==> src/rtl/sram_row_reader_if.sv <==
// -----------------------------------------------------------------------------
// sram_row_reader_if
// Bundles the two buses of the SRAM row reader: the read port of the
// 64 x 512-bit SRAM macro and the valid/ready row stream toward the
// systolic-array feeder.
//
// Signals:
//   sram_csb    chip enable, active low (reader drives)
//   sram_wsb    write enable, active low (reader drives, always 1)
//   sram_raddr  read address (reader drives)
//   sram_rdata  read data, valid the cycle after csb low (macro drives)
//   out_valid   stream holds a row (reader drives)
//   out_ready   consumer accepts (feeder drives)
//   out_data    row data (reader drives)
//   out_last    final row of the command (reader drives)
//
// Modports:
//   master  the row reader itself
//   slave   the environment (SRAM macro + feeder)
// -----------------------------------------------------------------------------
interface sram_row_reader_if #(
  parameter int ADDR_W = 6,
  parameter int DATA_W = 512
);

  logic              sram_csb;
  logic              sram_wsb;
  logic [ADDR_W-1:0] sram_raddr;
  logic [DATA_W-1:0] sram_rdata;
  logic              out_valid;
  logic              out_ready;
  logic [DATA_W-1:0] out_data;
  logic              out_last;

  modport master (
    output sram_csb,
    output sram_wsb,
    output sram_raddr,
    input  sram_rdata,
    output out_valid,
    input  out_ready,
    output out_data,
    output out_last
  );

  modport slave (
    input  sram_csb,
    input  sram_wsb,
    input  sram_raddr,
    output sram_rdata,
    input  out_valid,
    output out_ready,
    input  out_data,
    input  out_last
  );

endinterface

==> src/rtl/sram_row_reader.sv <==
// -----------------------------------------------------------------------------
// sram_row_reader
// Read-side controller for the weight/activation SRAM. A start command fetches
// a contiguous run of rows (address wraps modulo 2^ADDR_W), soaks up the
// one-cycle SRAM read latency in a small FIFO and streams each row out over a
// valid/ready handshake, flagging the final row with out_last.
//
// Ports:
//   clk_i        clock, rising edge
//   rst_ni       asynchronous active-low reset
//   start_i      command strobe, only looked at while idle
//   base_addr_i  first row address, latched on an accepted start
//   row_cnt_i    number of rows 0..2^ADDR_W, latched on an accepted start
//   busy_o       command in progress
//   done_o       one-cycle completion pulse
//   bus          SRAM read port + output row stream (master side)
// -----------------------------------------------------------------------------
module sram_row_reader #(
  parameter int ADDR_W     = 6,
  parameter int DATA_W     = 512,
  parameter int FIFO_DEPTH = 4
) (
  input  logic              clk_i,
  input  logic              rst_ni,
  input  logic              start_i,
  input  logic [ADDR_W-1:0] base_addr_i,
  input  logic [ADDR_W:0]   row_cnt_i,
  output logic              busy_o,
  output logic              done_o,
  sram_row_reader_if.master bus
);

  localparam int PTR_W = (FIFO_DEPTH > 1) ? $clog2(FIFO_DEPTH) : 1;
  localparam int CNT_W = $clog2(FIFO_DEPTH + 1);

  typedef enum logic [1:0] {
    IDLE,
    ISSUE,
    DRAIN
  } state_e;

  state_e              state_q, state_d;
  logic [ADDR_W-1:0]   issuePtr_q, issuePtr_d;
  logic [ADDR_W:0]     remain_q, remain_d;
  logic                inflight_q, inflight_d;
  logic                inflightLast_q, inflightLast_d;
  logic                done_q, done_d;
  logic [PTR_W-1:0]    wrPtr_q, wrPtr_d;
  logic [PTR_W-1:0]    rdPtr_q, rdPtr_d;
  logic [CNT_W-1:0]    count_q, count_d;
  logic [DATA_W-1:0]   mem_q [FIFO_DEPTH];
  logic                lastMem_q [FIFO_DEPTH];

  logic                issue;
  logic                lastIssue;
  logic                push;
  logic                pop;
  logic                fifoValid;
  logic                headLast;
  logic [CNT_W:0]      creditUsed;

  function automatic logic [PTR_W-1:0] ptrInc(input logic [PTR_W-1:0] p);
    return (p == PTR_W'(FIFO_DEPTH - 1)) ? '0 : p + PTR_W'(1);
  endfunction

  // Credit check: a slot is reserved for every row already buffered plus the
  // read whose data comes back next cycle. A pop in this cycle is not counted
  // as free space, which keeps the check off the out_ready path.
  always_comb begin
    creditUsed = {1'b0, count_q} + {{CNT_W{1'b0}}, inflight_q};
    issue      = (state_q == ISSUE) && (creditUsed < (CNT_W + 1)'(FIFO_DEPTH));
    lastIssue  = (remain_q == (ADDR_W + 1)'(1));
    push       = inflight_q;
    fifoValid  = (count_q != '0);
    pop        = fifoValid && bus.out_ready;
    headLast   = lastMem_q[rdPtr_q];
  end

  // Next-state logic for the command FSM, the issue pointer/counter and the
  // one-deep in-flight tracker that tags the returning row with its last flag.
  always_comb begin
    state_d        = state_q;
    issuePtr_d     = issuePtr_q;
    remain_d       = remain_q;
    inflight_d     = issue;
    inflightLast_d = issue && lastIssue;
    done_d         = 1'b0;

    unique case (state_q)
      IDLE: begin
        if (start_i) begin
          if (row_cnt_i != '0) begin
            issuePtr_d = base_addr_i;
            remain_d   = row_cnt_i;
            state_d    = ISSUE;
          end else begin
            // Empty command completes immediately without going busy.
            done_d = 1'b1;
          end
        end
      end
      ISSUE: begin
        if (issue) begin
          issuePtr_d = issuePtr_q + ADDR_W'(1);
          remain_d   = remain_q - (ADDR_W + 1)'(1);
          if (lastIssue) begin
            state_d = DRAIN;
          end
        end
      end
      DRAIN: begin
        if (pop && headLast) begin
          state_d = IDLE;
          done_d  = 1'b1;
        end
      end
      default: begin
        state_d = IDLE;
      end
    endcase
  end

  // FIFO pointer and occupancy bookkeeping; push and pop may coincide.
  always_comb begin
    wrPtr_d = push ? ptrInc(wrPtr_q) : wrPtr_q;
    rdPtr_d = pop  ? ptrInc(rdPtr_q) : rdPtr_q;
    count_d = count_q + CNT_W'(push) - CNT_W'(pop);
  end

  // Control state. Clearing inflight_q on reset is what throws away a read
  // that was issued just before reset and returns just after it.
  always_ff @(posedge clk_i or negedge rst_ni) begin
    if (!rst_ni) begin
      state_q        <= IDLE;
      issuePtr_q     <= '0;
      remain_q       <= '0;
      inflight_q     <= 1'b0;
      inflightLast_q <= 1'b0;
      done_q         <= 1'b0;
      wrPtr_q        <= '0;
      rdPtr_q        <= '0;
      count_q        <= '0;
    end else begin
      state_q        <= state_d;
      issuePtr_q     <= issuePtr_d;
      remain_q       <= remain_d;
      inflight_q     <= inflight_d;
      inflightLast_q <= inflightLast_d;
      done_q         <= done_d;
      wrPtr_q        <= wrPtr_d;
      rdPtr_q        <= rdPtr_d;
      count_q        <= count_d;
    end
  end

  // FIFO storage is not reset; its contents are only visible while the
  // occupancy count says they are valid.
  always_ff @(posedge clk_i) begin
    if (push) begin
      mem_q[wrPtr_q]     <= bus.sram_rdata;
      lastMem_q[wrPtr_q] <= inflightLast_q;
    end
  end

  assign bus.sram_csb   = ~issue;
  assign bus.sram_wsb   = 1'b1;
  assign bus.sram_raddr = issuePtr_q;

  // Data and last are forced to zero while empty so stale entries never leak.
  assign bus.out_valid  = fifoValid;
  assign bus.out_data   = fifoValid ? mem_q[rdPtr_q] : '0;
  assign bus.out_last   = fifoValid && headLast;

  assign busy_o = (state_q != IDLE);
  assign done_o = done_q;

endmodule

==> src/flat_wrapper.sv <==
// flat-port wrapper written by rule: the top's interface ports become plain ports
module sram_row_reader_flat 
#(
  parameter int ADDR_W     = 6,
  parameter int DATA_W     = 512,
  parameter int FIFO_DEPTH = 4
)
  (clk_i, rst_ni, start_i, base_addr_i, row_cnt_i, busy_o, done_o, bus_sram_csb, bus_sram_wsb, bus_sram_raddr, bus_sram_rdata, bus_out_valid, bus_out_ready, bus_out_data, bus_out_last);
  sram_row_reader_if #(.ADDR_W(ADDR_W), .DATA_W(DATA_W)) bus_i ();
  input  logic clk_i;
  input  logic rst_ni;
  input  logic start_i;
  input  logic [ADDR_W-1:0] base_addr_i;
  input  logic [ADDR_W:0] row_cnt_i;
  output logic busy_o;
  output logic done_o;
  output wire logic [$bits(bus_i.sram_csb)-1:0] bus_sram_csb;
  output wire logic [$bits(bus_i.sram_wsb)-1:0] bus_sram_wsb;
  output wire logic [$bits(bus_i.sram_raddr)-1:0] bus_sram_raddr;
  input wire logic [$bits(bus_i.sram_rdata)-1:0] bus_sram_rdata;
  output wire logic [$bits(bus_i.out_valid)-1:0] bus_out_valid;
  input wire logic [$bits(bus_i.out_ready)-1:0] bus_out_ready;
  output wire logic [$bits(bus_i.out_data)-1:0] bus_out_data;
  output wire logic [$bits(bus_i.out_last)-1:0] bus_out_last;
  assign bus_sram_csb = bus_i.sram_csb;
  assign bus_sram_wsb = bus_i.sram_wsb;
  assign bus_sram_raddr = bus_i.sram_raddr;
  assign bus_i.sram_rdata = bus_sram_rdata;
  assign bus_out_valid = bus_i.out_valid;
  assign bus_i.out_ready = bus_out_ready;
  assign bus_out_data = bus_i.out_data;
  assign bus_out_last = bus_i.out_last;
  sram_row_reader #(.ADDR_W(ADDR_W), .DATA_W(DATA_W), .FIFO_DEPTH(FIFO_DEPTH)) u_core (.clk_i(clk_i), .rst_ni(rst_ni), .start_i(start_i), .base_addr_i(base_addr_i), .row_cnt_i(row_cnt_i), .busy_o(busy_o), .done_o(done_o), .bus(bus_i));
endmodule
==> config.mk <==
export PLATFORM = asap7
export DESIGN_NAME = sram_row_reader_flat
export DESIGN_NICKNAME = d
export VERILOG_FILES = /design/src/rtl/sram_row_reader_if.sv /design/src/rtl/sram_row_reader.sv /design/src/flat_wrapper.sv
export SDC_FILE = /design/constraint.sdc
export NUM_CORES = 2
export LEC_CHECK = 0
export BUFFER_PORTS_ARGS = -buffer_cell BUFx2_ASAP7_75t_R
export CORE_MARGIN = 0.75
export CORE_UTILIZATION = 25
export CORNER = BC
export DETAILED_ROUTE_END_ITERATION = 10
export HOLD_SLACK_MARGIN = 5.0
export PLACE_DENSITY = 0.49
export SLEW_MARGIN = 15
export SYNTH_ARGS = -nofsm -noshare
export SYNTH_HDL_FRONTEND = slang
export SYNTH_SLANG_ARGS = --single-unit
==> constraint.sdc <==
# times in ps, capacitances in fF
create_clock -name clk_i -period 205 [get_ports clk_i]
set_input_delay 20.5 -clock clk_i [delete_from_list [all_inputs] [get_ports clk_i]]
set_output_delay 20.5 -clock clk_i [all_outputs]
set_load 2 [all_outputs]
# Yosys cells after proc, flatten, opt, wreduce, memory -nomap -nowiden
# Memories as Yosys holds them, arrays and structs flattened.
# Index checks and enable logic that the tools add are counted.
classes:
  multipliers: 0
  n_eq_ne: 10
  n_div: 0
  shifts: 0
  mux: 23
  bitwise_logic: 1
  order_cmp: 1
  add_sub_neg: 7
  n_reduce_logical: 12
ops:
  columns: ["cell", "n"]
  rows:
  - ["2-to-1 mux 512 bit", 1]
  - ["2-to-1 mux 7 bit", 3]
  - ["2-to-1 mux 6 bit", 3]
  - ["2-to-1 mux 2 bit", 7]
  - ["case mux 7 bit (2 select lines)", 1]
  - ["case mux 6 bit (2 select lines)", 1]
  - ["!= test 2 x 1 -> 1 bit, second input constant", 4]
  - ["equality test 7 x 1 -> 1 bit, second input constant", 1]
  - ["nonzero test 7 bit", 1]
  - ["subtractor 7 x 1 -> 7 bit, second input constant", 1]
  - ["adder 6 x 1 -> 6 bit, second input constant", 1]
  - ["equality test 2 bit, second input constant", 3]
  - ["case mux 2 bit (3 select lines)", 1]
  - ["logical AND 1 bit", 5]
  - ["2-to-1 mux 1 bit", 5]
  - ["AND reduction 5 bit", 1]
  - ["adder 2 x 1 -> 2 bit, second input constant", 2]
  - ["adder 3 x 1 -> 4 bit", 1]
  - ["< comparator 4 x 3 -> 1 bit, second input constant", 1]
  - ["AND reduction 4 bit", 1]
  - ["nonzero test 2 bit", 2]
  - ["adder 3 x 1 -> 3 bit", 1]
  - ["nonzero test 3 bit", 1]
  - ["subtractor 3 x 1 -> 3 bit", 1]
  - ["other kinds (5)", 5]
word_totals:
  inputBits: 529
  memories: 2
  latchBits: 0
  ff_bits: 25
  out_inout_bits: 524
  ramBits: 2052
  wordCells: 65
  rom_bits: 0
mem_list:
  columns: ["name", "depth", "word_bits", "rd", "rd_clocked_by_memory_dff", "wr", "line_no", "text"]
  rows:
  - ["u_core.mem_q", 4, 512, 1, 0, 1, "sram_row_reader.sv:51", "logic [DATA_W-1:0] mem_q [FIFO_DEPTH];"]
  - ["u_core.lastMem_q", 4, 1, 1, 0, 1, "sram_row_reader.sv:52", "logic lastMem_q [FIFO_DEPTH];"]

# Longest topological paths before layout
depth:
  ltp_word: 5
  ltp_mapped: 9
  ltp_nobuf: 6

# Worst setup path before layout
# No wires, ideal clock.
synth_timing:
  path_type: "reg-to-reg"
  from: "reg u_core.count_q[1]"
  to: "reg u_core.count_q[2]"
  path_slack_ps: -6.5
  arrival_ps: 196.8
  n_path_buf: 1
  required_time_ps: 190.3
  path_stages_with_launch: 8
  setup_time_ps: 14.7
  period_less_slack_ps: 211.5
  path_cell_list: "DFFASRHQNx1 > NAND3x1 > BUFx2 > AND2x2 > NAND2x1 > FAx1 > XNOR2x2 > XNOR2x2"
synth_via:
  elab_chain_cells: 3
  elab_cells_between_ends: 4
  cone_classes: "2 x add/sub; 2 x reduce/logical"
synth_rtl:
  columns: ["element", "line_no", "text"]
  rows:
  - ["start: declaration", "sram_row_reader.sv:50", "logic [CNT_W-1:0] count_q, count_d;"]
  - ["start signal: assignment", "sram_row_reader.sv:152", "count_q <= count_d;"]
  - ["branches (longest 2 deep; another with adder 3 x 1 -> 3 bit)", null, null]
  - ["subtractor 3 x 1 -> 3 bit (*)", "sram_row_reader.sv:127", "count_d = count_q + CNT_W'(push) - CNT_W'(pop);"]
  - ["named net u_core.count_d[2]", "sram_row_reader.sv:50", null]
# Mark *: on every way through the listed nets, which the timed path passes.
# A chain may end at the register's enable or synchronous reset.

# Final worst setup path
layout_timing:
  from: "reg u_core.rdPtr_q[0]"
  to: "out bus_out_data[369]"
layout_via:
  elab_chain_cells: 2
layout_rtl:
  columns: ["element", "line_no", "text"]
  rows:
  - ["start: declaration", "sram_row_reader.sv:49", "logic [PTR_W-1:0] rdPtr_q, rdPtr_d;"]
  - ["start signal: assignment", "sram_row_reader.sv:151", "rdPtr_q <= rdPtr_d;"]
  - ["memory read (4 x 512 bit)", null, null]
  - ["2-to-1 mux 512 bit", "sram_row_reader.sv:171", "assign bus.out_data = fifoValid ? mem_q[rdPtr_q] : '0;"]
  - ["end: declaration", "flat_wrapper.sv:23", "output wire logic [$bits(bus_i.out_data)-1:0] bus_out_data;"]
# No other way between the ends.

==> impl_results.md <==
* Status: finished with violations
* Failing checks: negative setup slack
* Fill cells at 25220
* Gr usage total at under 10%
* Clk_skew at roughly 8.7 ps
* Netlist cell types at 35
* M2 Usage GRT at 20.44%
* Die X at 75.02 um
* Core area at 0.005397 sq mm
* Slew HR at 61.28%
* Maximum VDD drop at between 10 and 15 mV
* Initial Util at around 25%
* Ratio of cells with drive above 1 in the final layout at 55.56%
* Leakage at 1209 nW
* Clk pin slew, worst setup/hold paths at about 14 ps
* Seq/Total Area, Yosys at 44.98%
* Area of the multi-input gates at between 600 and 700 sq um
* RSZ-0062 raised after global routing: yes
* Post-Syn Area at 0.001351 sq mm
* Worst min-delay path class: primary input to flop
* IO Port Bufs at 1051
* Total Power at ~100 mW
* Die Y at 75.02 um
* Post-synthesis cell count at 10760
* CTS root buffer: BUFx16f
* Largest net degree at the start of global routing at just under 60
* DR pass1 iterations at 5
* Routed len/inst at 2.492 um
* NetSw at 35.93 mW
* Seq pwr share at 32.0%
* Drt drc at 0
* R2R depth at 6
* Type of destination of the critical path: output pin
* Clock latency on the worst-skew pair at about 100 ps
* Overflow after GRT at 0
* Aggregate routed wire length at 42890 um
* # clock sinks at 2077
* M3 GRT Util at 16.02%
* Vias at 117200
* Worst Setup Slack, final at -155.3 ps
* Area grow syn2layout at 38.99%
* Hpwl dp at 29050 um
* # nets final at 16820
* F_max at 2.775 GHz
* Fin. max-slew vios at 0
* Post-Place Cells at 12480
* Final hold violations at 0
* Crit path time final at 360.3 ps
* Vias/cell at 6.809
* Internal power at 68.26 mW
* GR Layer Usage M4 at 3.163%
* Pre-CTS setup slack at -38.10 ps
* Finished Layout Cells at 17210
* Yosys warns at 1
* DRC marker count from the first detailed-route iteration at 2219
* Number of global-route vias before repair at 98100
* # diodes at 0
* Std cell rows at 272
* TritonCTS clock tree: done
* Clock buffer depth at 4
* I/O pin count at 1053
* Req. time, crit path at 185 ps
* Setup TNS at -76582 ps
* Yosys reg bits at 2077
* Cts bufs inserted at 121
* Fin crit share at 175.8%
* Power per Cell Area at 55470 mW/mm^2
* GPL Wtd Cong at about 0.57
* Syn_area_per_cell at 0.1256 sq um
* Post-layout util at 34.80%
* Antenna Nets Post-Route at 0
* Die Area at 0.005629 sq mm
* Max Cap Viol at 0
* Worst-Margin Slew at 123.9 ps
* Comb power frac at 53.3%
* Clock power share at 14.7%
* Net Sw Frac at between 30% and 40%
* Critical path type: flop to output pin
* CP Launch Type: flop
* WHS Path Cells at 9
* Crit-path max FO at 31
* Arr. time, crit path at 340 ps
* H-tree depth at 3
* First-pass GRT wire length at 59250 um
* Register Area at approximately 600 sq um
* Most Crowded Layer GR: M2
* Finish-stage setup viols at between 1500 and 2000
critical path, cell delays in order, from the launching register on:
cell and delay, ps:
DFFASRHQNx1 49, BUFx6f 19, BUFx12f 23, BUFx6f 22, BUFx12f 17, NAND2x1 16, OA211x2 21, OA21x2 17
BUFx2 15
path summary, 6_finish.rpt:
check	slack, ps	end	start
max	-155	bus_out_data[369]	u_core.rdPtr_q[0]$_DFFE_PN0P_
min	16	u_core.mem_q[3][45]$_DFFE_PP_	bus_sram_rdata[45]
max reg2reg	-28	u_core.mem_q[1][344]$_DFFE_PP_	u_core.wrPtr_q[0]$_DFFE_PN0P_
min reg2reg	36	u_core.lastMem_q[1]$_DFFE_PP_	u_core.lastMem_q[1]$_DFFE_PP_
max in group asynchronous	142	u_core.rdPtr_q[1]$_DFFE_PN0P_	rst_ni
min in group asynchronous	21	u_core.bus.sram_raddr[4]$_DFFE_PN0P_	rst_ni
metrics by stage:
step	cell area [sq um]	hold WS [ps]
6_report	1878	15.77
4_1_cts	1728	-99.18
3_3_place_gp	1470	35.49
5_1_grt	1878	3.834
3_5_place_dp	1470	35.83
2_1_floorplan	1353	3.597
placed cells by master, fill, tap and decap left out, drive strengths merged, types with 3 or more instances in the layout:
cell / count
AND2: 1032
AOI21: 11
AO21: 2058
DFFHQN: 2052
NOR2: 1026
AO32: 4
BUF: 6430
OA211: 1030
OA21: 524
AND4: 5
OR3: 9
NAND2: 1035
TIEHI: 26
OR2: 3
AND3: 10
DFFASRHQN: 25
CKINVDC: 6
OAI21: 3
XNOR2: 6
OAI22: 5
INV: 1078
flip-flops by register name, summed over array words and instances, names as in the netlist:
register	count
u_core.inflight_q	1
u_core.wrPtr_q	2
u_core.state_q	2
u_core.inflightLast_q	1
u_core.mem_q	2048
u_core.bus.sram_raddr	6
u_core.count_q	3
u_core.remain_q	7
u_core.lastMem_q	4
u_core.done_o	1
u_core.rdPtr_q	2
cell usage after synthesis:
cell,n,area [sq um]
AND2x2,1032,90.28
AND3x1,10,0.8748
AND4x1,5,0.5103
AND5x1,1,0.1166
AO211x2,1,0.2333
AO21x1,2058,180.0
AO221x1,1,0.1458
AO32x1,4,0.4666
AOI211x1,1,0.1750
AOI21x1,11,1.283
AOI22x1,1,0.1458
BUFx2,775,56.50
BUFx3,63,5.511
BUFx4f,6,0.6998
BUFx6f,19,2.770
DFFASRHQNx1,25,9.477
DFFHQNx1,2052,598.4
FAx1,1,0.2041
INVx1,1043,45.62
INVx2,1,0.05832
INVx4,1,0.08748
NAND2x1,1035,90.54
NAND3x1,1,0.1604
NOR2x1,1026,89.75
NOR3x1,1,0.1604
OA211x2,1030,120.1
OA21x2,524,53.48
OAI21x1,3,0.3499
OAI22x1,5,0.7290
OR2x2,3,0.2624
OR3x1,9,0.7873
OR4x1,2,0.2041
TIEHIx1,1,0.04374
XNOR2x2,6,0.9623
XOR2x2,2,0.3208
cell families (layout without fill, tap and decap cells):
family / count (synthesis) / in the layout / synth area share (%)
adders and majority gates: 1 / 1 / 0.01510
DFF: 2077 / 2077 / 44.98
and+or+nand+nor: 3125 / 3125 / 20.25
buffers and inverters: 1908 / 7514 / 8.232
AOI/OAI and AO/OA: 3639 / 3639 / 26.43
xor gates and xnor gates: 8 / 8 / 0.09494
other: 1 / 26 / 0.003237
area by class of cell:
class | count | share of cell area (%)
Multi-Input combinational cell | 6773 | 33.79
Sequential cell | 2077 | 32.36
Timing Repair Buffer | 6247 | 26.46
Clock buffer | 183 | 3.345
Inverter | 1045 | 2.440
Tap cell | 818 | 1.270
Clock inverter | 39 | 0.2701
Tie cell | 26 | 0.06054
timing repair:
item	4_1_cts	5_1_grt
hold buffers	2546	1904
resized for setup	73	121
setup endpoints to repair	1232	2043
setup buffers	5	28
pin swaps	9	71
gates cloned	5	17
hold endpoints to repair	2094	1134
power by group through the flow:
stage,Combinational [mW],Clock (mW),Sequential [mW]
CTS,53.7,15.6,33.3
global placement,52.0,0,33.9
finish,55.5,15.3,33.3
detailed placement,52.1,0,33.9
global route,58.1,16.0,33.7
floorplan,39.4,0,33.5
layer usage:
| layer | routed length, um | vias to the layer above |
|---|---|---|
| M1 | - | 46230 |
| M2 | 18180 | 64230 |
| M6 | 0 | 2 |
| M3 | 19420 | 5859 |
| M7 | 1 | - |
| M4 | 4116 | 849 |
| M5 | 1169 | 2 |
(Power assumes the default switching activity.)
